Note: the PDK is modified. The flow below ran on IHP SG13G2 with a modified .lib file, in which the cells' delays, pin capacitances and power were randomly rescaled. The results are therefore not those of the original IHP SG13G2. The other PDK files (.lef, .gds, wire RC) are unchanged.

**src/rtl/qr_div_seq_if.sv**
```systemverilog
// qr_div_seq_if: operand and result valid/ready bundle for qr_div_seq.
// master: drives operands and out_ready. slave: the divider.
interface qr_div_seq_if #(
    parameter int inst_a_width = 32,
    parameter int inst_b_width = 16
);
    logic                    in_valid;
    logic                    in_ready;
    logic                    inst_tc;
    logic [inst_a_width-1:0] inst_a;
    logic [inst_b_width-1:0] inst_b;
    logic                    out_valid;
    logic                    out_ready;
    logic [inst_a_width-1:0] quotient;
    logic [inst_b_width-1:0] remainder;
    logic                    div_by_zero;
    logic                    overflow;

    modport master (
        output in_valid, inst_tc, inst_a, inst_b, out_ready,
        input  in_ready, out_valid, quotient, remainder,
        input  div_by_zero, overflow
    );

    modport slave (
        input  in_valid, inst_tc, inst_a, inst_b, out_ready,
        output in_ready, out_valid, quotient, remainder,
        output div_by_zero, overflow
    );
endinterface

```
**src/rtl/qr_div_seq.sv**
```systemverilog
// qr_div_seq: sequential restoring divider, signed/unsigned per op.
// Ports: inst_clk, inst_rst_n (async low), bus (qr_div_seq_if.slave).
// QR_DIV_TWO_BITS_EN: retire two quotient bits per CALC cycle.
module qr_div_seq #(
    parameter int inst_a_width = 32,
    parameter int inst_b_width = 16
) (
    input  logic        inst_clk,
    input  logic        inst_rst_n,
    qr_div_seq_if.slave bus
);
    localparam int AW = inst_a_width;
    localparam int BW = inst_b_width;
`ifdef QR_DIV_TWO_BITS_EN
    localparam int STEPS = AW / 2;
`else
    localparam int STEPS = AW;
`endif
    localparam int CW = $clog2(STEPS + 1);
    localparam logic [CW-1:0] LAST = CW'(STEPS - 1);
    localparam logic [AW-1:0] MOST_NEG = {1'b1, {(AW-1){1'b0}}};

    typedef enum logic [1:0] {IDLE, CALC, FIX, DONE} state_t;
    state_t state, state_n;

    logic          tc_q;
    logic          q_neg;
    logic          r_neg;
    logic [AW-1:0] a_orig;
    logic [BW-1:0] b_orig;
    logic [BW-1:0] b_mag;
    // qa: dividend bits leave at the MSB, quotient bits enter at the LSB
    logic [AW-1:0] qa;
    logic [BW:0]   prem;
    logic [CW-1:0] cnt;
    logic [AW-1:0] q_out;
    logic [BW-1:0] r_out;
    logic          dz_out;
    logic          ov_out;

    function automatic logic [BW+AW:0] step(
        input logic [BW:0]   r,
        input logic [AW-1:0] x,
        input logic [BW-1:0] d
    );
        logic [BW:0] sh;
        logic [BW:0] dd;
        logic        take;
        sh   = {r[BW-1:0], x[AW-1]};
        dd   = {1'b0, d};
        take = (sh >= dd);
        step = {(take ? sh - dd : sh), x[AW-2:0], take};
    endfunction

    logic [BW+AW:0] s1;
    logic [BW+AW:0] s2;

    always_comb begin
        s1 = step(prem, qa, b_mag);
`ifdef QR_DIV_TWO_BITS_EN
        s2 = step(s1[BW+AW:AW], s1[AW-1:0], b_mag);
`else
        s2 = s1;
`endif
    end

    logic sa;
    logic sb;
    assign sa = bus.inst_tc & bus.inst_a[AW-1];
    assign sb = bus.inst_tc & bus.inst_b[BW-1];

    logic          b_zero;
    logic          ov_case;
    logic [AW-1:0] q_fix;
    logic [BW-1:0] r_fix;
    assign b_zero  = (b_orig == '0);
    assign ov_case = tc_q && (a_orig == MOST_NEG) && (&b_orig);
    assign q_fix   = q_neg ? -qa : qa;
    assign r_fix   = (r_neg && prem[BW-1:0] != '0) ?
                     -prem[BW-1:0] : prem[BW-1:0];

    always_comb begin
        state_n = state;
        unique case (state)
            IDLE:    if (bus.in_valid)   state_n = CALC;
            CALC:    if (cnt == LAST)    state_n = FIX;
            FIX:                         state_n = DONE;
            DONE:    if (bus.out_ready)  state_n = IDLE;
            default:                     state_n = IDLE;
        endcase
    end

    always_ff @(posedge inst_clk or negedge inst_rst_n) begin
        if (!inst_rst_n) state <= IDLE;
        else             state <= state_n;
    end

    always_ff @(posedge inst_clk or negedge inst_rst_n) begin
        if (!inst_rst_n) begin
            tc_q   <= 1'b0;
            q_neg  <= 1'b0;
            r_neg  <= 1'b0;
            a_orig <= '0;
            b_orig <= '0;
            b_mag  <= '0;
            qa     <= '0;
            prem   <= '0;
            cnt    <= '0;
            q_out  <= '0;
            r_out  <= '0;
            dz_out <= 1'b0;
            ov_out <= 1'b0;
        end else begin
            unique case (state)
                IDLE: if (bus.in_valid) begin
                    tc_q   <= bus.inst_tc;
                    a_orig <= bus.inst_a;
                    b_orig <= bus.inst_b;
                    qa     <= sa ? -bus.inst_a : bus.inst_a;
                    b_mag  <= sb ? -bus.inst_b : bus.inst_b;
                    q_neg  <= sa ^ sb;
                    r_neg  <= sa;
                    prem   <= '0;
                    cnt    <= '0;
                end
                CALC: begin
                    prem <= s2[BW+AW:AW];
                    qa   <= s2[AW-1:0];
                    cnt  <= cnt + CW'(1);
                end
                FIX: begin
                    if (b_zero) begin
                        q_out  <= '1;
                        r_out  <= a_orig[BW-1:0];
                        dz_out <= 1'b1;
                        ov_out <= 1'b0;
                    end else if (ov_case) begin
                        q_out  <= MOST_NEG;
                        r_out  <= '0;
                        dz_out <= 1'b0;
                        ov_out <= 1'b1;
                    end else begin
                        q_out  <= q_fix;
                        r_out  <= r_fix;
                        dz_out <= 1'b0;
                        ov_out <= 1'b0;
                    end
                end
                default: ;
            endcase
        end
    end

    assign bus.in_ready    = (state == IDLE);
    assign bus.out_valid   = (state == DONE);
    assign bus.quotient    = q_out;
    assign bus.remainder   = r_out;
    assign bus.div_by_zero = dz_out;
    assign bus.overflow    = ov_out;
endmodule
```
**src/flat_wrapper.sv**
```systemverilog
// flat-port wrapper written by rule: the top's interface ports become plain ports
module qr_div_seq_flat 
#(
    parameter int inst_a_width = 32,
    parameter int inst_b_width = 16
)
  (inst_clk, inst_rst_n, bus_in_valid, bus_inst_tc, bus_inst_a, bus_inst_b, bus_out_ready, bus_in_ready, bus_out_valid, bus_quotient, bus_remainder, bus_div_by_zero, bus_overflow);
  qr_div_seq_if #(.inst_a_width(inst_a_width), .inst_b_width(inst_b_width)) bus_i ();
  input  logic inst_clk;
  input  logic inst_rst_n;
  input wire logic [$bits(bus_i.in_valid)-1:0] bus_in_valid;
  input wire logic [$bits(bus_i.inst_tc)-1:0] bus_inst_tc;
  input wire logic [$bits(bus_i.inst_a)-1:0] bus_inst_a;
  input wire logic [$bits(bus_i.inst_b)-1:0] bus_inst_b;
  input wire logic [$bits(bus_i.out_ready)-1:0] bus_out_ready;
  output wire logic [$bits(bus_i.in_ready)-1:0] bus_in_ready;
  output wire logic [$bits(bus_i.out_valid)-1:0] bus_out_valid;
  output wire logic [$bits(bus_i.quotient)-1:0] bus_quotient;
  output wire logic [$bits(bus_i.remainder)-1:0] bus_remainder;
  output wire logic [$bits(bus_i.div_by_zero)-1:0] bus_div_by_zero;
  output wire logic [$bits(bus_i.overflow)-1:0] bus_overflow;
  assign bus_i.in_valid = bus_in_valid;
  assign bus_i.inst_tc = bus_inst_tc;
  assign bus_i.inst_a = bus_inst_a;
  assign bus_i.inst_b = bus_inst_b;
  assign bus_i.out_ready = bus_out_ready;
  assign bus_in_ready = bus_i.in_ready;
  assign bus_out_valid = bus_i.out_valid;
  assign bus_quotient = bus_i.quotient;
  assign bus_remainder = bus_i.remainder;
  assign bus_div_by_zero = bus_i.div_by_zero;
  assign bus_overflow = bus_i.overflow;
  qr_div_seq #(.inst_a_width(inst_a_width), .inst_b_width(inst_b_width)) u_core (.inst_clk(inst_clk), .inst_rst_n(inst_rst_n), .bus(bus_i));
endmodule
```
**config.mk**
```make
export PLATFORM = ihp-sg13g2
export DESIGN_NAME = qr_div_seq_flat
export DESIGN_NICKNAME = d
export VERILOG_FILES = /design/src/rtl/qr_div_seq_if.sv /design/src/rtl/qr_div_seq.sv /design/src/flat_wrapper.sv
export SDC_FILE = /design/constraint.sdc
export NUM_CORES = 1
export LEC_CHECK = 0
export BUFFER_PORTS_ARGS = -buffer_cell sg13g2_buf_4
export CAP_MARGIN = 15
export CORE_MARGIN = 35
export CORE_UTILIZATION = 50
export CTS_CLUSTER_SIZE = 8
export DETAILED_ROUTE_END_ITERATION = 10
export GPL_ROUTABILITY_DRIVEN = 0
export GPL_TIMING_DRIVEN = 0
export LIB_FILES = /design/modified/sg13g2_stdcell_typ_1p20V_25C.lib
export PLACE_DENSITY = 0.71
export SYNTH_ARGS = -nofsm -noshare
export SYNTH_HDL_FRONTEND = slang
export SYNTH_SLANG_ARGS = --single-unit
export TNS_END_PERCENT = 10
```
**constraint.sdc**
```tcl
create_clock -name inst_clk -period 6.4 [get_ports inst_clk]
set_input_delay 0.96 -clock inst_clk [delete_from_list [all_inputs] [get_ports inst_clk]]
set_output_delay 0.96 -clock inst_clk [all_outputs]
set_load 0.02 [all_outputs]
```
**ihp-sg13g2_excerpts/config.mk**
```make
# From ihp-sg13g2/config.mk (excerpt)
# A value set with ?= is a default, which the design's own settings replace.
export DONT_USE_CELLS += \
sg13g2_lgcp_1 \
sg13g2_sighold \
sg13g2_slgcp_1 \
sg13g2_dfrbp_2
export IO_PLACER_V ?= Metal2
export IO_PLACER_H ?= Metal3
export CORE_MARGIN ?= 17.5
export PLACE_DENSITY ?= 0.65
export MIN_ROUTING_LAYER    ?= Metal2
export MAX_ROUTING_LAYER    ?= Metal5
```
**ihp-sg13g2_excerpts/tech.lef**
```lef
# From ihp-sg13g2/lef/sg13g2_tech.lef (excerpt)
LAYER Metal2
  TYPE ROUTING ;
  DIRECTION VERTICAL ;
  PITCH 0.48 ;
  WIDTH 0.20 ;
END Metal2
LAYER Metal3
  TYPE ROUTING ;
  DIRECTION HORIZONTAL ;
  PITCH 0.42 ;
  WIDTH 0.20 ;
END Metal3
LAYER Metal4
  TYPE ROUTING ;
  DIRECTION VERTICAL ;
  PITCH 0.48 ;
  WIDTH 0.20 ;
END Metal4
LAYER Metal5
  TYPE ROUTING ;
  DIRECTION HORIZONTAL ;
  PITCH 0.42 ;
  WIDTH 0.20 ;
END Metal5
# From ihp-sg13g2/lef/sg13g2_stdcell.lef (excerpt)
SITE CoreSite
  CLASS CORE ;
  SIZE 0.48 BY 3.78 ;
END CoreSite
```
**ihp-sg13g2_excerpts/setRC.tcl**
```tcl
# From ihp-sg13g2/setRC.tcl (excerpt)
# Resistance in kohm and capacitance in pF, per um of wire. Final timing uses extracted values instead.
set_layer_rc -layer Metal2 -resistance 2.53519E-03 -capacitance 1.69121E-04
set_layer_rc -layer Metal3 -resistance 1.54329E-03 -capacitance 1.82832E-04
set_layer_rc -layer Metal4 -resistance 6.31424E-04 -capacitance 1.66454E-04
set_layer_rc -layer Metal5 -resistance 6.84051E-04 -capacitance 8.57431E-05
set_wire_rc -signal -resistance 2.07259E-03 -capacitance 1.73072E-04
set_wire_rc -clock -resistance 2.48603E-03 -capacitance 1.44812E-04
```
**ihp-sg13g2_excerpts/modified/cells.lib**
```liberty
/* Modified .lib (not the original IHP SG13G2 values) */
/* An excerpt, not the whole library; the values are the modified ones that the flow read. Cells:
   for some kinds of gate, the type with the most total area after synthesis of the first run. It
   also covers part of the worst setup path after layout of the first run. Delay tables are given
   for some arcs of that path, cut to the rows and columns near its slews and loads. Of an arc's
   conditions, only those that set its delay on the path are kept. The other tables are samples, cut
   to their first index points. Everything else is left out. */
/* /design/modified/sg13g2_stdcell_typ_1p20V_25C.lib (modified) */
library (sg13g2_stdcell_typ_1p20V_25C) {
  delay_model : table_lookup;
  capacitive_load_unit (1,pf);
  leakage_power_unit : "1pW";
  time_unit : "1ns";
  voltage_unit : "1V";
  input_threshold_pct_fall : 50;
  input_threshold_pct_rise : 50;
  nom_voltage : 1.2;
  output_threshold_pct_fall : 50;
  output_threshold_pct_rise : 50;
  slew_lower_threshold_pct_fall : 20;
  slew_lower_threshold_pct_rise : 20;
  slew_upper_threshold_pct_fall : 80;
  slew_upper_threshold_pct_rise : 80;
  power_lut_template (POWER_7x7ds1) {
    variable_1 : input_transition_time;
    variable_2 : total_output_net_capacitance;
  }
  lu_table_template (TIMING_DELAY_7x7ds1) {
    variable_1 : input_net_transition;
    variable_2 : total_output_net_capacitance;
  }
  power_lut_template (passive_POWER_7x1ds1) {
    variable_1 : input_transition_time;
  }
  cell (sg13g2_a22oi_1) {
    area : 10.8486;
    cell_leakage_power : 51.3801;
    pin (Y) {
      direction : "output";
      function : "!((A1*A2)+(B1*B2))";
      max_capacitance : 0.3;
      timing () {
        related_pin : "A1";
        timing_sense : negative_unate;
        timing_type : combinational;
        when : "(A2 * B1)";
        cell_fall (TIMING_DELAY_7x7ds1) {
          index_1 ("0.0186, 0.0966");
          index_2 ("0.001, 0.0234");
          values ( \
            "0.0600599, 0.188554", \
            "0.102716, 0.245307" \
          );
        }
      }
    }
    pin (A1) {
      direction : "input";
      capacitance : 0.00384848;
      rise_capacitance : 0.00381991;
      fall_capacitance : 0.00387705;
    }
    pin (A2) {
      direction : "input";
      capacitance : 0.00383866;
      rise_capacitance : 0.00390235;
      fall_capacitance : 0.00377497;
    }
    pin (B1) {
      direction : "input";
      capacitance : 0.00376696;
      rise_capacitance : 0.00393706;
      fall_capacitance : 0.00359687;
    }
    pin (B2) {
      direction : "input";
      capacitance : 0.00373908;
      rise_capacitance : 0.0038177;
      fall_capacitance : 0.00366048;
    }
  }
  cell (sg13g2_and2_1) {
    area : 9.072;
    cell_leakage_power : 68.805;
    pin (X) {
      direction : "output";
      function : "(A*B)";
      max_capacitance : 0.3;
      timing () {
        related_pin : "A";
        timing_sense : positive_unate;
        timing_type : combinational;
        cell_rise (TIMING_DELAY_7x7ds1) {
          index_1 ("0.0186, 0.0966, 0.174");
          index_2 ("0.001, 0.0234");
          values ( \
            "0.119335, 0.243148", \
            "0.177277, 0.302841", \
            "0.2153, 0.342351" \
          );
        }
      }
    }
    pin (A) {
      direction : "input";
      capacitance : 0.00266969;
      rise_capacitance : 0.00267159;
      fall_capacitance : 0.00266778;
    }
    pin (B) {
      direction : "input";
      capacitance : 0.00266293;
      rise_capacitance : 0.00271897;
      fall_capacitance : 0.00260688;
    }
  }
  cell (sg13g2_buf_1) {
    area : 7.2576;
    cell_leakage_power : 60.6744;
    pin (X) {
      direction : "output";
      function : "A";
      max_capacitance : 0.3;
      timing () {
        related_pin : "A";
        timing_sense : positive_unate;
        timing_type : combinational;
        cell_fall (TIMING_DELAY_7x7ds1) {
          index_1 ("0.0186, 0.0966, 0.174");
          index_2 ("0.0234, 0.039, 0.0648, 0.108");
          values ( \
            "0.166152, 0.219872, 0.308259, 0.456065", \
            "0.218889, 0.272711, 0.361169, 0.508993", \
            "0.251735, 0.305724, 0.394417, 0.542182" \
          );
        }
      }
    }
    pin (A) {
      direction : "input";
      capacitance : 0.00310084;
      rise_capacitance : 0.00314104;
      fall_capacitance : 0.00306065;
    }
  }
  cell (sg13g2_dfrbpq_1) {
    area : 48.9888;
    cell_leakage_power : 403.308;
    pin (Q) {
      direction : "output";
      function : "IQ";
      max_capacitance : 0.3;
      timing () {
        related_pin : "CLK";
        timing_sense : non_unate;
        timing_type : rising_edge;
        cell_fall (TIMING_DELAY_7x7ds1) {
          index_1 ("0.0186, 0.0966");
          index_2 ("0.001, 0.0234");
          values ( \
            "0.291599, 0.395233", \
            "0.36268, 0.466552" \
          );
        }
      }
    }
    pin (CLK) {
      direction : "input";
      capacitance : 0.00299125;
      rise_capacitance : 0.0032069;
      fall_capacitance : 0.00273967;
      internal_power () {
        rise_power (passive_POWER_7x1ds1) {
          index_1 ("0.0186, 0.0966");
          values ( \
            "0.0149132, 0.0143917" \
          );
        }
      }
    }
    pin (D) {
      direction : "input";
      capacitance : 0.00153319;
      rise_capacitance : 0.00152229;
      fall_capacitance : 0.0015441;
    }
    pin (RESET_B) {
      direction : "input";
      capacitance : 0.00549359;
      rise_capacitance : 0.00550432;
      fall_capacitance : 0.00548465;
    }
    ff (IQ,IQN) {
      clear : "RESET_B'";
      clocked_on : "CLK";
      next_state : "D";
    }
  }
  cell (sg13g2_inv_1) {
    area : 5.4432;
    cell_leakage_power : 37.8019;
    pin (Y) {
      direction : "output";
      function : "!(A)";
      max_capacitance : 0.3;
      timing () {
        related_pin : "A";
        timing_sense : negative_unate;
        timing_type : combinational;
        cell_rise (TIMING_DELAY_7x7ds1) {
          index_1 ("0.174, 0.3294");
          index_2 ("0.0234, 0.039");
          values ( \
            "0.193236, 0.253484", \
            "0.255704, 0.331697" \
          );
        }
      }
    }
    pin (A) {
      direction : "input";
      capacitance : 0.00395708;
      rise_capacitance : 0.0040285;
      fall_capacitance : 0.00388568;
    }
  }
  cell (sg13g2_mux2_1) {
    area : 18.144;
    cell_leakage_power : 165.047;
    pin (X) {
      direction : "output";
      function : "(!S*A0)+(S*A1)";
      max_capacitance : 0.3;
      timing () {
        related_pin : "A0";
        timing_sense : positive_unate;
        timing_type : combinational;
        cell_rise (TIMING_DELAY_7x7ds1) {
          index_1 ("0.0186, 0.0966, 0.174");
          index_2 ("0.001, 0.0234, 0.039");
          values ( \
            "0.15708, 0.297491, 0.385749", \
            "0.22769, 0.368763, 0.457213", \
            "0.27574, 0.418588, 0.507323" \
          );
        }
      }
    }
    pin (A0) {
      direction : "input";
      capacitance : 0.00275274;
      rise_capacitance : 0.00279478;
      fall_capacitance : 0.0027107;
    }
    pin (A1) {
      direction : "input";
      capacitance : 0.00285576;
      rise_capacitance : 0.00289763;
      fall_capacitance : 0.0028139;
    }
    pin (S) {
      direction : "input";
      capacitance : 0.00499981;
      rise_capacitance : 0.00504562;
      fall_capacitance : 0.00495399;
    }
  }
  cell (sg13g2_nand2_1) {
    area : 7.2576;
    cell_leakage_power : 56.8719;
    pin (Y) {
      direction : "output";
      function : "!(A*B)";
      max_capacitance : 0.3;
      timing () {
        related_pin : "A";
        timing_sense : negative_unate;
        timing_type : combinational;
        cell_rise (TIMING_DELAY_7x7ds1) {
          index_1 ("0.0186, 0.0966, 0.174");
          index_2 ("0.001, 0.0234");
          values ( \
            "0.0279431, 0.106838", \
            "0.0537579, 0.159301", \
            "0.0666405, 0.200869" \
          );
        }
      }
    }
    pin (A) {
      direction : "input";
      capacitance : 0.00378057;
      rise_capacitance : 0.00383521;
      fall_capacitance : 0.00372593;
    }
    pin (B) {
      direction : "input";
      capacitance : 0.00390134;
      rise_capacitance : 0.0040558;
      fall_capacitance : 0.00374686;
    }
  }
  cell (sg13g2_nor2_1) {
    area : 7.2576;
    cell_leakage_power : 36.4863;
    pin (Y) {
      direction : "output";
      function : "!(A+B)";
      max_capacitance : 0.3;
    }
    pin (A) {
      direction : "input";
      capacitance : 0.00407451;
      rise_capacitance : 0.00403632;
      fall_capacitance : 0.0041127;
    }
    pin (B) {
      direction : "input";
      capacitance : 0.00391154;
      rise_capacitance : 0.00401031;
      fall_capacitance : 0.00381276;
    }
  }
  cell (sg13g2_nor4_2) {
    area : 21.7728;
    pin (Y) {
      direction : "output";
      function : "!(A+B+C+D)";
      max_capacitance : 0.6;
      timing () {
        related_pin : "B";
        timing_sense : negative_unate;
        timing_type : combinational;
        cell_fall (TIMING_DELAY_7x7ds1) {
          index_1 ("0.174, 0.3294, 0.6408");
          index_2 ("0.001, 0.0468");
          values ( \
            "0.0958295, 0.20289", \
            "0.127096, 0.271398", \
            "0.168554, 0.371327" \
          );
        }
      }
    }
    pin (A) {
      direction : "input";
      capacitance : 0.0077169;
      rise_capacitance : 0.00762775;
      fall_capacitance : 0.00780604;
    }
    pin (B) {
      direction : "input";
      capacitance : 0.00766099;
      rise_capacitance : 0.00763775;
      fall_capacitance : 0.00768423;
    }
    pin (C) {
      direction : "input";
      capacitance : 0.00760056;
      rise_capacitance : 0.0076382;
      fall_capacitance : 0.00756292;
    }
    pin (D) {
      direction : "input";
      capacitance : 0.00741552;
      rise_capacitance : 0.00766303;
      fall_capacitance : 0.00716801;
    }
  }
  cell (sg13g2_o21ai_1) {
    area : 9.072;
    cell_leakage_power : 88.648;
    pin (Y) {
      direction : "output";
      function : "!((A1+A2)*B1)";
      max_capacitance : 0.3;
      timing () {
        related_pin : "A2";
        timing_sense : negative_unate;
        timing_type : combinational;
        cell_rise (TIMING_DELAY_7x7ds1) {
          index_1 ("0.0186, 0.0966, 0.174");
          index_2 ("0.001, 0.0234");
          values ( \
            "0.0836318, 0.309401", \
            "0.125693, 0.360349", \
            "0.155215, 0.410117" \
          );
        }
      }
      internal_power () {
        related_pin : "B1";
        rise_power (POWER_7x7ds1) {
          index_1 ("0.0186, 0.0966");
          index_2 ("0.001, 0.0234");
          values ( \
            "0.00234755, 0.00305944", \
            "0.00213496, 0.00273227" \
          );
        }
      }
    }
    pin (A1) {
      direction : "input";
      capacitance : 0.00465274;
      rise_capacitance : 0.00478057;
      fall_capacitance : 0.00452491;
    }
    pin (A2) {
      direction : "input";
      capacitance : 0.00461003;
      rise_capacitance : 0.00486801;
      fall_capacitance : 0.00435205;
    }
    pin (B1) {
      direction : "input";
      capacitance : 0.00442929;
      rise_capacitance : 0.00455348;
      fall_capacitance : 0.0043051;
    }
  }
  cell (sg13g2_or2_1) {
    area : 9.072;
    cell_leakage_power : 75.8307;
    pin (X) {
      direction : "output";
      function : "(A+B)";
      max_capacitance : 0.3;
      timing () {
        related_pin : "A";
        timing_sense : positive_unate;
        timing_type : combinational;
        cell_rise (TIMING_DELAY_7x7ds1) {
          index_1 ("0.0186, 0.0966, 0.174");
          index_2 ("0.001, 0.0234, 0.039");
          values ( \
            "0.081168, 0.176171, 0.238715", \
            "0.134684, 0.23044, 0.29306", \
            "0.169196, 0.266204, 0.328765" \
          );
        }
      }
    }
    pin (A) {
      direction : "input";
      capacitance : 0.00306125;
      rise_capacitance : 0.00304953;
      fall_capacitance : 0.00307296;
    }
    pin (B) {
      direction : "input";
      capacitance : 0.00284843;
      rise_capacitance : 0.00291271;
      fall_capacitance : 0.00278413;
    }
  }
  cell (sg13g2_xnor2_1) {
    area : 14.5152;
    cell_leakage_power : 97.3835;
    pin (Y) {
      direction : "output";
      function : "!(A^B)";
      max_capacitance : 0.3;
      timing () {
        related_pin : "B";
        timing_sense : positive_unate;
        timing_type : combinational;
        when : "A";
        cell_fall (TIMING_DELAY_7x7ds1) {
          index_1 ("0.0186, 0.0966, 0.174");
          index_2 ("0.001, 0.0234, 0.039");
          values ( \
            "0.113665, 0.25784, 0.358363", \
            "0.164254, 0.312241, 0.413112", \
            "0.197102, 0.346917, 0.447753" \
          );
        }
      }
      internal_power () {
        related_pin : "B";
        rise_power (POWER_7x7ds1) {
          index_1 ("0.0186, 0.0966");
          index_2 ("0.001, 0.0234, 0.039");
          values ( \
            "0.00707965, 0.00705022, 0.00688961", \
            "0.00677955, 0.00691986, 0.00688576" \
          );
        }
      }
    }
    pin (A) {
      direction : "input";
      capacitance : 0.00663371;
      rise_capacitance : 0.00667288;
      fall_capacitance : 0.00659455;
    }
    pin (B) {
      direction : "input";
      capacitance : 0.00600421;
      rise_capacitance : 0.00602934;
      fall_capacitance : 0.00597907;
    }
  }
}
```
Results with the modified .lib:
; Yosys cells after proc, flatten, opt, wreduce, memory -nomap -nowiden
; Index checks and enable logic that the tools add are counted.
[totals]
ff_bits = 173
input_bits = 53
word_cells = 65
[op_classes]
addsub = 6
n_lt_le_gt_ge = 1
n_eq_ne = 8
n_mux = 22
n_bitwise = 3
reduce_logical = 11
[ops]
columns = op, count
row1 = 32-bit two-way mux, 5
row2 = 16-bit two-way mux, 6
row3 = 32-bit negator, 2
row4 = 32-bit case mux with 2 select lines, 1
row5 = "32-bit == test, second input constant", 1
row6 = 16-bit negator, 2
row7 = 16-bit case mux with 2 select lines, 1
row8 = 17-bit by 16-bit >= comparator with 1-bit output, 1
row9 = 16-bit logical NOT, 1
row10 = 16-bit AND reduction, 1
row11 = 16-bit nonzero test, 1
row12 = 16-bit subtractor, 1
row13 = 6-bit case mux with 2 select lines, 1
row14 = 2-bit case mux with 4 select lines, 1
row15 = "6-bit by 1-bit adder with 6-bit output, second input constant", 1
row16 = "6-bit by 5-bit == test with 1-bit output, second input constant", 1
row17 = 2-bit two-way mux, 3
row18 = 6-bit two-way mux, 1
row19 = "2-bit == test, second input constant", 2
row20 = "2-bit != test, second input constant", 2
row21 = 2-bit AND reduction, 2
row22 = 1-bit logical AND, 3
row23 = 1-bit two-way mux, 3
row24 = 3-bit AND reduction, 1
row25 = other kinds (6), 7

; Depth between registers and ports, before layout
; Gate-level depths: netlist of the first run.
[logic_depth]
ltp_word = 5
ltp_mapped = 13
depth_no_buf = 11

; Worst setup path before layout of the first run
; Ideal clock, no wire load.
[synth_path]
path_type = input to register
start = input bus_inst_a[1]
end = register u_core.qa[30]
setup_time_ns = 0.272
t_arrival_ns = 3.385
t_required_ns = 6.128
setup_slack_ns = 2.743
stages = 11
path_cell_list = nor4_2 and4_1 nand2b_2 or4_1 nor4_2 nand3b_1 nor4_2 nor2b_1 nor2_1 xnor2_1 o21ai_1
[synth_via]
elab_chain_cells = 4
[synth_lines]
columns = item, line_no
row1 = from (decl), flat_wrapper.sv:13  ; input wire logic [$bits(bus_i.inst_a)-1:0] bus_inst_a;
row2 = 32-bit negator, qr_div_seq.sv:119  ; qa <= sa ? -bus.inst_a : bus.inst_a;
row3 = 32-bit two-way mux, qr_div_seq.sv:119
row4 = 32-bit two-way mux, qr_div_seq.sv:115  ; IDLE: if (bus.in_valid) begin
row5 = 32-bit case mux with 2 select lines, qr_div_seq.sv:114  ; unique case (state)
row6 = to (signal assigned), qr_div_seq.sv:119
row7 = to (signal assigned), qr_div_seq.sv:128  ; qa <= s2[AW-1:0];
row8 = to (decl), qr_div_seq.sv:33  ; logic [AW-1:0] qa;
; Every way passes these cells. The select of a mux whose other input is x is not followed.
; A chain may end at the register's enable or synchronous reset.

; Worst setup path after layout of the first run
[layout_path]
start = register u_core.prem[0]
end = register u_core.prem[11]
[layout_via]
elab_chain_cells = 3
elab_cells_between_ends = 4
cone_classes = add/sub: 1 / order compare: 1 / mux: 2
[layout_lines]
columns = item, line_no
row1 = from (decl), qr_div_seq.sv:34  ; logic [BW:0] prem;
row2 = from (signal assigned), qr_div_seq.sv:127  ; prem <= s2[BW+AW:AW];
row3 = 16-bit subtractor or 17-bit by 16-bit >= comparator with 1-bit output (tied branches), "qr_div_seq.sv:52, qr_div_seq.sv:51"
row4 = 16-bit two-way mux (*), qr_div_seq.sv:52  ; step = {(take ? sh - dd : sh), x[AW-2:0], take};
row5 = 16-bit case mux with 2 select lines (*), qr_div_seq.sv:114
; Mark *: on every way between the ends. The rest lies on a longest branch, timed or not.

; The excerpt's cells in the synthesized netlist of the first run
[synth_cell_usage]
columns = cell_type, count, area_um2
row1 = dfrbpq_1, 172, 8426.1
row2 = o21ai_1, 141, 1279.2
row3 = xnor2_1, 75, 1088.6
row4 = mux2_1, 42, 762.0
row5 = nand2_1, 88, 638.7
row6 = a22oi_1, 57, 618.4
row7 = nor2_1, 62, 450.0
row8 = buf_1, 58, 420.9
row9 = nor4_2, 16, 348.4
row10 = and2_1, 30, 272.2
row11 = inv_1, 48, 261.3
row12 = or2_1, 7, 63.5
row13 = types not in the excerpt (24), 282, 3218.7
row14 = total, 1078, 17847.9

; Slew, load and delay along the final worst setup path of the first run
; With extracted wires. A load is pins plus wire; the timer also models wire resistance, so a delay can differ from the table's value at that load.
[layout_path_start]
path_type = register to register
launch_clk_at_ns = 0.7104
[layout_arcs]
columns = cell_type, pins, edges, input_wire_delay_ns, input_transition_ns, output_load_pF, cell_delay_ns
row1 = dfrbpq_1, CLK->Q, rise->fall, 0.0000, 0.0462, 0.0122, 0.3685
row2 = buf_8, A->X, fall->fall, 0.0001, 0.0864, 0.0097, 0.1516
row3 = buf_1, A->X, fall->fall, 0.0000, 0.0334, 0.0516, 0.2722
row4 = inv_1, A->Y, fall->rise, 0.0014, 0.2523, 0.0287, 0.2474
row5 = a221oi_1, C1->Y, rise->fall, 0.0003, 0.1957, 0.0099, 0.1426
row6 = nor4_1, C->Y, fall->rise, 0.0001, 0.1737, 0.0084, 0.2783
row7 = nor4_2, B->Y, rise->fall, 0.0000, 0.2565, 0.0229, 0.1729
row8 = a221oi_1, A2->Y, fall->rise, 0.0004, 0.1140, 0.0107, 0.3253
row9 = a21o_2, B1->X, rise->rise, 0.0001, 0.2833, 0.0175, 0.2280
row10 = a22oi_1, A1->Y, rise->fall, 0.0003, 0.0757, 0.0233, 0.2290
row11 = nor4_1, B->Y, fall->rise, 0.0003, 0.2254, 0.0231, 0.5261
row12 = buf_8, A->X, rise->rise, 0.0004, 0.5227, 0.0223, 0.2990
row13 = buf_1, A->X, rise->rise, 0.0001, 0.0709, 0.0729, 0.4244
row14 = nor4_2, A->Y, rise->fall, 0.0005, 0.4622, 0.0073, 0.1771
row15 = xnor2_1, B->Y, fall->fall, 0.0000, 0.1268, 0.0051, 0.2045
row16 = o21ai_1, A2->Y, fall->rise, 0.0000, 0.1297, 0.0034, 0.1639
[layout_capture]
t_arrival_ns = 4.9252
t_required_ns = 6.8367
setup_slack_ns = 1.9115

Results with the modified .lib:
==> results of run 1 <==
==> state kept, by name, indices dropped and copies added (netlist names) <==
register                cells
u_core.bus.quotient        32
u_core.bus.overflow         1
u_core.state                2
u_core.a_orig              32
u_core.qa                  32
u_core.cnt                  6
u_core.q_neg                1
u_core.bus.remainder       16
u_core.tc_q                 1
u_core.b_mag               15
u_core.b_orig              16
u_core.r_neg                1
u_core.prem                16
u_core.bus.div_by_zero      1
==> final cells by class <==
class	count	area share [%]
buffer	77	3.53
clock buffer	61	7.38
inverter	50	1.28
multi-input combinational	779	38.9
sequential	172	39.1
timing repair buffer	189	9.83
==> Yosys cell counts (11+ instances only) <==
cell type,count
nor4_2,16
nor3_1,25
nand3_1,13
buf_1,58
a21oi_1,57
xnor2_1,75
and2_1,30
inv_1,48
a22oi_1,57
dfrbpq_1,172
nand2_1,88
o21ai_1,141
a221oi_1,15
nand4_1,13
mux2_1,42
nand2b_1,26
nor2_1,62
xor2_1,42
nor2b_1,22
nor4_1,22
buf_4,11
==> per-layer routing <==
layer   routed length (um)  vias up  global-route usage, %
Metal5                   8        -                      0
Metal4                1500        2                 0.0645
Metal3               21200      251                   14.7
Metal2               21200     4146                   20.1
Metal1                   -     4384                      -
==> worst max path at each step <==
stage,depth (start not counted),from,endpoint
final,15,u_core.prem[0]$_DFFE_PN0P_,u_core.prem[11]$_DFFE_PN0P_
after global placement,12,bus_inst_a[0],u_core.qa[30]$_DFFE_PN0P_
after detailed placement,15,u_core.prem[0]$_DFFE_PN0P_,u_core.prem[11]$_DFFE_PN0P_
after floorplan,11,bus_inst_a[1],u_core.qa[30]$_DFFE_PN0P_
after CTS,15,u_core.prem[0]$_DFFE_PN0P_,u_core.prem[11]$_DFFE_PN0P_
after global routing,15,u_core.prem[0]$_DFFE_PN0P_,u_core.prem[3]$_DFFE_PN0P_
==> worst max-delay path, cell delays in order (launching register included) <==
cell and delay [ns]:
dfrbpq_1 0.37, buf_8 0.15, buf_1 0.27, inv_1 0.25, a221oi_1 0.14, nor4_1 0.28
nor4_2 0.17, a221oi_1 0.33, a21o_2 0.23, a22oi_1 0.23, nor4_1 0.53, buf_8 0.30
buf_1 0.42, nor4_2 0.18, xnor2_1 0.20, o21ai_1 0.16
==> per-stage QoR <==
stage          hold slack, ns  area, um^2  std cells  setup slack [ns]
2_1_floorplan           0.505       17900       1078              2.74
5_1_grt                 0.509       21600       1328              1.60
4_1_cts                 0.502       21600       1328              1.92
3_3_place_gp            0.527       19300       1181              2.16
6_report                0.524       21600       1328              1.91
3_5_place_dp            0.543       20000       1267              1.96
==> power by group through the flow <==
stage                     Clock (uW)  Combinational, uW  Sequential [uW]
after global routing            1040               2230             3290
after CTS                        995               2030             3250
after floorplan                    0               1400             3260
after global placement             0               1920             3280
after detailed placement           0               2020             3280
final                            998               2030             3250
==> cell families after synthesis <==
family / after synthesis / synth area share (%)
XOR/XNOR: 117 / 9.52
flip-flops: 172 / 47.2
AND/OR/NAND/NOR: 341 / 17.8
buffers and inverters: 127 / 5.80
AO/OA/AOI/OAI: 278 / 15.3
multiplexers: 43 / 4.38
==> flow_summary_export.csv, run 1 <==
group,metric,value,unit
sta,relSlewSlack,78.6,%
sta,post-route-period-util,70.1,%
cts,cts_resized,0,
grt,grt_pass1_wl,64.7,mm
synth,avgSynthCellArea,16.6,um^2
floorplanning,die-area,0.0671,mm^2
pwr,p_per_area,292,mW/mm^2
cts,cts-root-buf,"buf_8",
route,drc_errors,0,
pwr,seq_power_share,51.8,%
cts,cts_buffer_depth,3,
pwr,p_total,6290,uW
min_path,whs_endpoint,"u_core.state[0]$_DFFE_PN0P_",
cts,postCtsSetupBuffers,0,
cts,cts_tree,"built",
pwr,power.internal,4350,uW
floorplanning,taps,0,
synth,synthCells,1078,
min_path,min_from,"bus_out_ready",
synth,yosysSeqAreaShare,47.2,%
setup_path,worst_r2r_endpoint,"u_core.prem[11]$_DFFE_PN0P_",
synth,yosysTopAreaCell,"dfrbpq_1",
setup_path,crit_fanout,8,
cts,clk_latency,0.72,ns
pwr,leakagePower,0.734,uW
cts,cts_made_buffers,49,
grt,gr-total-overflow,0,
route,avgViaCountPerCell,6.61,
sta,skew,0.0101,ns
setup_path,r2r_slack,1.91,ns
flow_run,max-cap-violations,0,
layout,seq_area,0.00843,mm^2
sta,rsz0062_at_grt,"no",
sta,hold_violations,0,
route,drt_iter0_drc,654,
cts,clkTransAtPathRegs,0.05,ns
layout,final_common_cell,"dfrbpq_1",
synth,synthTopCellsByArea,"dfrbpq_1, o21ai_1, xnor2_1",
route,drtAntennaViolNets,0,
sta,fmax,223,MHz
floorplanning,dieWidth,259,um
route,vias,8783,
sta,period_needed,4.49,ns
grt,grt_max_degree,17,
floorplanning,die_h,259,um
sta,worstMarginPinSlew,0.538,ns
sta,setup_violations,0,
route,drtPass1Iterations,4,
floorplanning,coreArea,0.0349,mm^2
layout,n_fill_cell,1764,
grt,grt_pass1_vias,8608,
layout,antenna-diode-count,0,
layout,area_growth,20.8,%
place,place_hpwl,35.1,mm
run_status,violations,"fanout limit",
synth,synth_nets,1131,
cts,cts_hold_buf,0,
layout,most-common-layout-cells,"dfrbpq_1, buf_1, o21ai_1, buf_4, nand2_1",
floorplanning,ioPinCount,105,
setup_path,crit_type,"flop to flop",
floorplanning,initial_utilization,51.1,%
synth,synth-seq-cells,172,
setup_path,cp_data_required_time,6.84,ns
place,io_buffer_count,103,
setup_path,arrival,4.93,ns
route,drt_wl_total,43.8,mm
setup_path,endpoint_kind,"flop",
synth,synth.cell_area,0.0179,mm^2
grt,grt_util_all_layers,8.57,%
pwr,switching_share,30.9,%
synth,synth_ff_type,"dfrbpq_1",
min_path,hold_path.class,"input port to flop",
floorplanning,std_cell_rows,49,
cts,clock-sinks,172,
synth,yosys_warnings,1,
pwr,peakVddDrop,0.00546,V
setup_path,crit_path_start_kind,"flop",
synth,synth.distinct_cells,36,
pwr,combPwrFrac,32.4,%
layout,final_util,61.7,%
cts,cts.htree.levels,5,
layout,multi_input_area,0.00839,mm^2
sta,fin_tns_setup,0,ns
setup_path,timing.rr.start,"u_core.prem[0]$_DFFE_PN0P_",
pwr,p_switching,1940,uW
run_status,outcome,"finished, violations left",
min_path,worstHoldPathCells,2,
layout,nets,1371,
grt,antenna_found_initial,0,
sta,drv_fanout,1,
setup_path,rr_worst_depth,15,
pwr,pwr-share-clk,15.9,%
layout,drive_gt1_share,14.8,%
synth,netlist.area_leader.share,47.2,%
route,routedWlPerCell,33.0,um
sta,slew_violations,0,
No activity file was read; power rests on OpenSTA's default activity.
==> run 2: changes to the inputs <==
==> constraint.sdc (replaced) <==
create_clock -name inst_clk -period 4.29 [get_ports inst_clk]
set_input_delay 0.6435 -clock inst_clk [delete_from_list [all_inputs] [get_ports inst_clk]]
set_output_delay 0.6435 -clock inst_clk [all_outputs]
set_load 0.02 [all_outputs]
Results with the modified .lib:
==> flow_summary_export.csv, run 2 (synthesis gave the netlist of run 1 again) <==
group,metric,value,unit
run_status,outcome,"finished, violations left",
run_status,violations,"fanout limit",
sta,fin_tns_setup,0,ns
route,drtAntennaViolNets,0,
place,io_buffer_count,103,
setup_path,crit_type,"flop to flop",
floorplanning,coreArea,0.0349,mm^2
cts,cts_tree,"built",
cts,clkTransAtPathRegs,0.05,ns
setup_path,crit_path_start_kind,"flop",
setup_path,cp_data_required_time,4.72,ns
pwr,p_switching,2910,uW
pwr,leakagePower,0.731,uW
sta,setup_violations,0,
sta,hold_violations,0,
pwr,seq_power_share,51.6,%
sta,fmax,247,MHz
pwr,combPwrFrac,32.6,%
route,drt_iter0_drc,618,
sta,skew,0.00948,ns
route,vias,8853,
layout,nets,1376,
route,avgViaCountPerCell,6.64,
sta,period_needed,4.05,ns
min_path,hold_path.class,"input port to flop",
pwr,switching_share,31.0,%
sta,relSlewSlack,78.8,%
floorplanning,dieWidth,259,um
floorplanning,ioPinCount,105,
route,drt_wl_total,44.1,mm
floorplanning,die-area,0.0671,mm^2
cts,cts_made_buffers,49,
floorplanning,taps,0,
layout,drive_gt1_share,15.2,%
cts,clk_latency,0.72,ns
layout,most-common-layout-cells,"dfrbpq_1, buf_1, o21ai_1, buf_4, nand2_1",
layout,area_growth,21.2,%
pwr,p_total,9410,uW
sta,slew_violations,0,
route,drtPass1Iterations,5,
floorplanning,die_h,259,um
cts,cts-root-buf,"buf_8",
sta,post-route-period-util,94.4,%
place,place_hpwl,35.1,mm
layout,final_common_cell,"dfrbpq_1",
cts,clock-sinks,172,
pwr,peakVddDrop,0.00813,V
grt,grt_max_degree,17,
grt,grt_pass1_vias,8627,
sta,holdWs,0.210,ns
pwr,pwr-share-clk,15.8,%
floorplanning,initial_utilization,51.1,%
cts,cts.htree.levels,5,
setup_path,arrival,4.49,ns
sta,drv_fanout,1,
grt,antenna_found_initial,0,
cts,cts_buffer_depth,3,
flow_run,max-cap-violations,0,
sta,worstMarginPinSlew,0.532,ns
pwr,p_per_area,435,mW/mm^2
floorplanning,std_cell_rows,49,
grt,grt_util_all_layers,8.58,%
setup_path,endpoint_kind,"flop",
layout,antenna-diode-count,0,
setup_path,crit_fanout,8,
pwr,power.internal,6500,uW
grt,grt_pass1_wl,64.8,mm
route,drc_errors,0,
grt,gr-total-overflow,0,
route,routedWlPerCell,33.1,um
run 2: changes by cell type in the layout (fill, tap and decap cells not counted):
cell,previous run,this run
inv_2,2,3
nor4_2,16,18
nor4_1,22,20
buf_1,156,158
buf_2,0,3
inv_1,48,47
run 2: what timing repair did:
item	CTS	global route
hold buffers	0	0
gates resized for setup	4	2
cloned	0	0
hold endpoints to repair	0	0
pin swaps	1	1
endpoints found under the setup margin	8	12
setup buffers	1	4
run 2: stage by stage:
step | util (%) | area [um^2] | std cells | setup WS, ns
4_1_cts | 61.8 | 21600 | 1329 | 0.0872
3_5_place_dp | 57.2 | 20000 | 1267 | -0.149
2_1_floorplan | - | 17900 | 1078 | 0.949
6_report | 61.9 | 21600 | 1333 | 0.240
5_1_grt | 61.9 | 21600 | 1333 | -0.00188
3_3_place_gp | 55.4 | 19300 | 1181 | 0.363
run 2: routing by layer:
layer,vias up,wire (um),global-route usage [%]
Metal4,6,1630,0.0645
Metal5,-,17,0
Metal1,4394,-,-
Metal2,4187,21100,20.1
Metal3,266,21300,14.7
run 2: worst paths after layout:
kind / startpoint / end / slack (ns) / cells past startpoint
setup / recovery: u_core.b_mag[1]$_DFFE_PN0P_ / u_core.prem[11]$_DFFE_PN0P_ / 0.24 / 15
hold / removal: bus_out_ready / u_core.state[0]$_DFFE_PN0P_ / 0.21 / 2
setup reg to reg: u_core.b_mag[1]$_DFFE_PN0P_ / u_core.prem[11]$_DFFE_PN0P_ / 0.24 / 15
hold reg to reg: u_core.b_mag[9]$_DFFE_PN0P_ / u_core.b_mag[9]$_DFFE_PN0P_ / 0.56 / 2
max in group asynchronous: inst_rst_n / u_core.qa[10]$_DFFE_PN0P_ / 2.11 / 5
min in group asynchronous: inst_rst_n / u_core.bus.quotient[19]$_DFFE_PN0P_ / 1.08 / 3
run 2: final cells by class:
type | count | area [um^2]
Fill cell | 1759 | 13300
Sequential cell | 172 | 8430
Multi-Input combinational cell | 779 | 8410
Timing Repair Buffer | 194 | 2160
Clock buffer | 61 | 1590
Buffer | 77 | 760
Inverter | 50 | 278
run 2: power groups by stage:
stage	combinational, uW	clock (uW)	sequential, uW
2_1_floorplan	2090	0	4860
3_3_place_gp	2860	0	4890
3_5_place_dp	3010	0	4890
4_1_cts	3050	1480	4850
5_1_grt	3360	1550	4910
6_report	3070	1490	4860
run 2: critical path, cell delays in order, from the launching register on:
cell	delay, ns
dfrbpq_1	0.36
buf_8	0.15
buf_1	0.22
nor2b_1	0.16
a221oi_1	0.31
nand4_1	0.29
nand3_1	0.20
nand4_1	0.22
a21o_2	0.29
a22oi_1	0.33
nor4_2	0.22
buf_8	0.19
buf_2	0.25
nor4_2	0.23
xnor2_1	0.17
o21ai_1	0.17
==> run 3: changes to the inputs <==
==> constraint.sdc (replaced) <==
create_clock -name inst_clk -period 4.75 [get_ports inst_clk]
set_input_delay 0.7125 -clock inst_clk [delete_from_list [all_inputs] [get_ports inst_clk]]
set_output_delay 0.7125 -clock inst_clk [all_outputs]
set_load 0.02 [all_outputs]
Results with the modified .lib:
==> flow_summary_export.csv, run 3 (synthesis gave the netlist of run 1 again) <==
group,metric,value,unit
run_status,outcome,"finished, violations left",
run_status,violations,"fanout limit",
layout,nets,1372,
setup_path,arrival,4.96,ns
route,avgViaCountPerCell,6.64,
flow_run,max-cap-violations,0,
route,dr_wl_metal3,21.2,mm
floorplanning,taps,0,
sta,post-route-period-util,95.3,%
route,metal4_length,1.81,mm
setup_path,endpoint_kind,"flop",
setup_path,cp.depth,15,
cts,clk_latency,0.72,ns
route,drt_iter0_drc,667,
cts,cts_tree,"built",
setup_path,crit_path_start_kind,"flop",
grt,grt_max_degree,17,
setup_path,cp_data_required_time,5.18,ns
min_path,worstHoldPathCells,2,
cts,cts_buffer_depth,3,
sta,period_needed,4.52,ns
cts,cts_made_buffers,49,
floorplanning,ioPinCount,105,
sta,slew_violations,0,
layout,seq_area,0.00843,mm^2
pwr,p_per_area,393,mW/mm^2
setup_path,r2r_slack,0.23,ns
sta,relSlewSlack,78.5,%
floorplanning,dieWidth,259,um
sta,setup_violations,0,
grt,gr-total-overflow,0,
grt,grt_pass1_wl,64.7,mm
sta,worstMarginPinSlew,0.539,ns
layout,most-common-layout-cells,"dfrbpq_1, buf_1, o21ai_1, buf_4, nand2_1",
setup_path,crit_fanout,8,
pwr,p_total,8470,uW
cts,cts_hold_buf,0,
route,drtAntennaViolNets,0,
pwr,peakVddDrop,0.00737,V
cts,cts.htree.levels,5,
route,drt_wl_total,44.0,mm
sta,fmax,221,MHz
place,place_hpwl,35.1,mm
sta,skew,0.00951,ns
sta,hold_violations,0,
layout,final_common_cell,"dfrbpq_1",
route,wirelength_metal2,20.9,mm
cts,cts-root-buf,"buf_8",
floorplanning,coreArea,0.0349,mm^2
setup_path,cp_top_family,"buffers and inverters",
place,io_buffer_count,103,
floorplanning,die-area,0.0671,mm^2
layout,drive_gt1_share,14.8,%
place,place_ws,0.311,ns
layout,antenna-diode-count,0,
setup_path,rr_worst_depth,15,
pwr,leakagePower,0.733,uW
floorplanning,die_h,259,um
layout,multi_input_area,0.00840,mm^2
floorplanning,initial_utilization,51.1,%
sta,drv_fanout,1,
route,routedWlPerCell,33.1,um
grt,grt_pass1_vias,8608,
route,drtPass1Iterations,5,
grt,grt_util_all_layers,8.57,%
grt,antenna_found_initial,0,
route,vias,8819,
layout,area_growth,20.9,%
min_path,hold_path.class,"input port to flop",
route,drc_errors,0,
sta,fin_ws,0.225,ns
setup_path,crit_slowest_cell,"nor4_1",
floorplanning,std_cell_rows,49,
setup_path,crit_path_cell_trace,"buf_8 -> buf_1 -> inv_1 -> a221oi_1 -> nor4_1 -> nor4_2 -> a221oi_1 -> a21o_2 -> a22oi_1 -> nor4_1 -> buf_8 -> buf_1 -> nor4_2 -> xnor2_1 -> o21ai_1",
cts,clock-sinks,172,
layout,final_util,61.8,%
layout,n_fill_cell,1763,
cts,clkTransAtPathRegs,0.05,ns
setup_path,crit_type,"flop to flop",
setup_path,crit_buf_inv,5,
setup_path,critPathMaxStageDelay,0.54,ns
run 3: per-stage QoR:
step / setup TNS, ns / hold WS [ns] / cells / instance area, um^2
after global placement: 0 / 0.527 / 1181 / 19300
final: 0 / 0.276 / 1329 / 21600
after CTS: 0 / 0.254 / 1328 / 21600
after detailed placement: 0 / 0.543 / 1267 / 20000
after floorplan: 0 / 0.505 / 1078 / 17900
after global routing: -0.382 / 0.261 / 1329 / 21600
run 3: final timing paths:
check,startpoint,endpoint
setup reg to reg,u_core.prem[0]$_DFFE_PN0P_,u_core.prem[11]$_DFFE_PN0P_
setup / recovery,u_core.prem[0]$_DFFE_PN0P_,u_core.prem[11]$_DFFE_PN0P_
hold / removal,bus_out_ready,u_core.state[0]$_DFFE_PN0P_
max in group asynchronous,inst_rst_n,u_core.qa[10]$_DFFE_PN0P_
min in group asynchronous,inst_rst_n,u_core.state[0]$_DFFE_PN0P_
hold reg to reg,u_core.b_mag[9]$_DFFE_PN0P_,u_core.b_mag[9]$_DFFE_PN0P_
run 3: final cells by class:
type                       count  area share [%]
timing repair buffer         190            9.85
inverter                      50            1.28
multi-input combinational    779            38.9
clock buffer                  61            7.37
buffer                        77            3.52
sequential                   172            39.0
run 3: layer usage:
layer	part of all wire (%)	up-vias	track usage, %
Metal5	0.064	-	0
Metal4	4.1	7	0.0645
Metal3	48	287	14.7
Metal2	48	4141	20.1
Metal1	-	4384	-
run 3: timing repair:
action,in CTS,in global routing
setup buffers,0,1
endpoints found under the setup margin,0,8
gates resized for setup,0,1
run 3: where the power goes:
group          total [uW]  internal [uW]  switching, uW
clock network        1340            765            580
registers            4380           3960            422
logic                2750           1130           1610
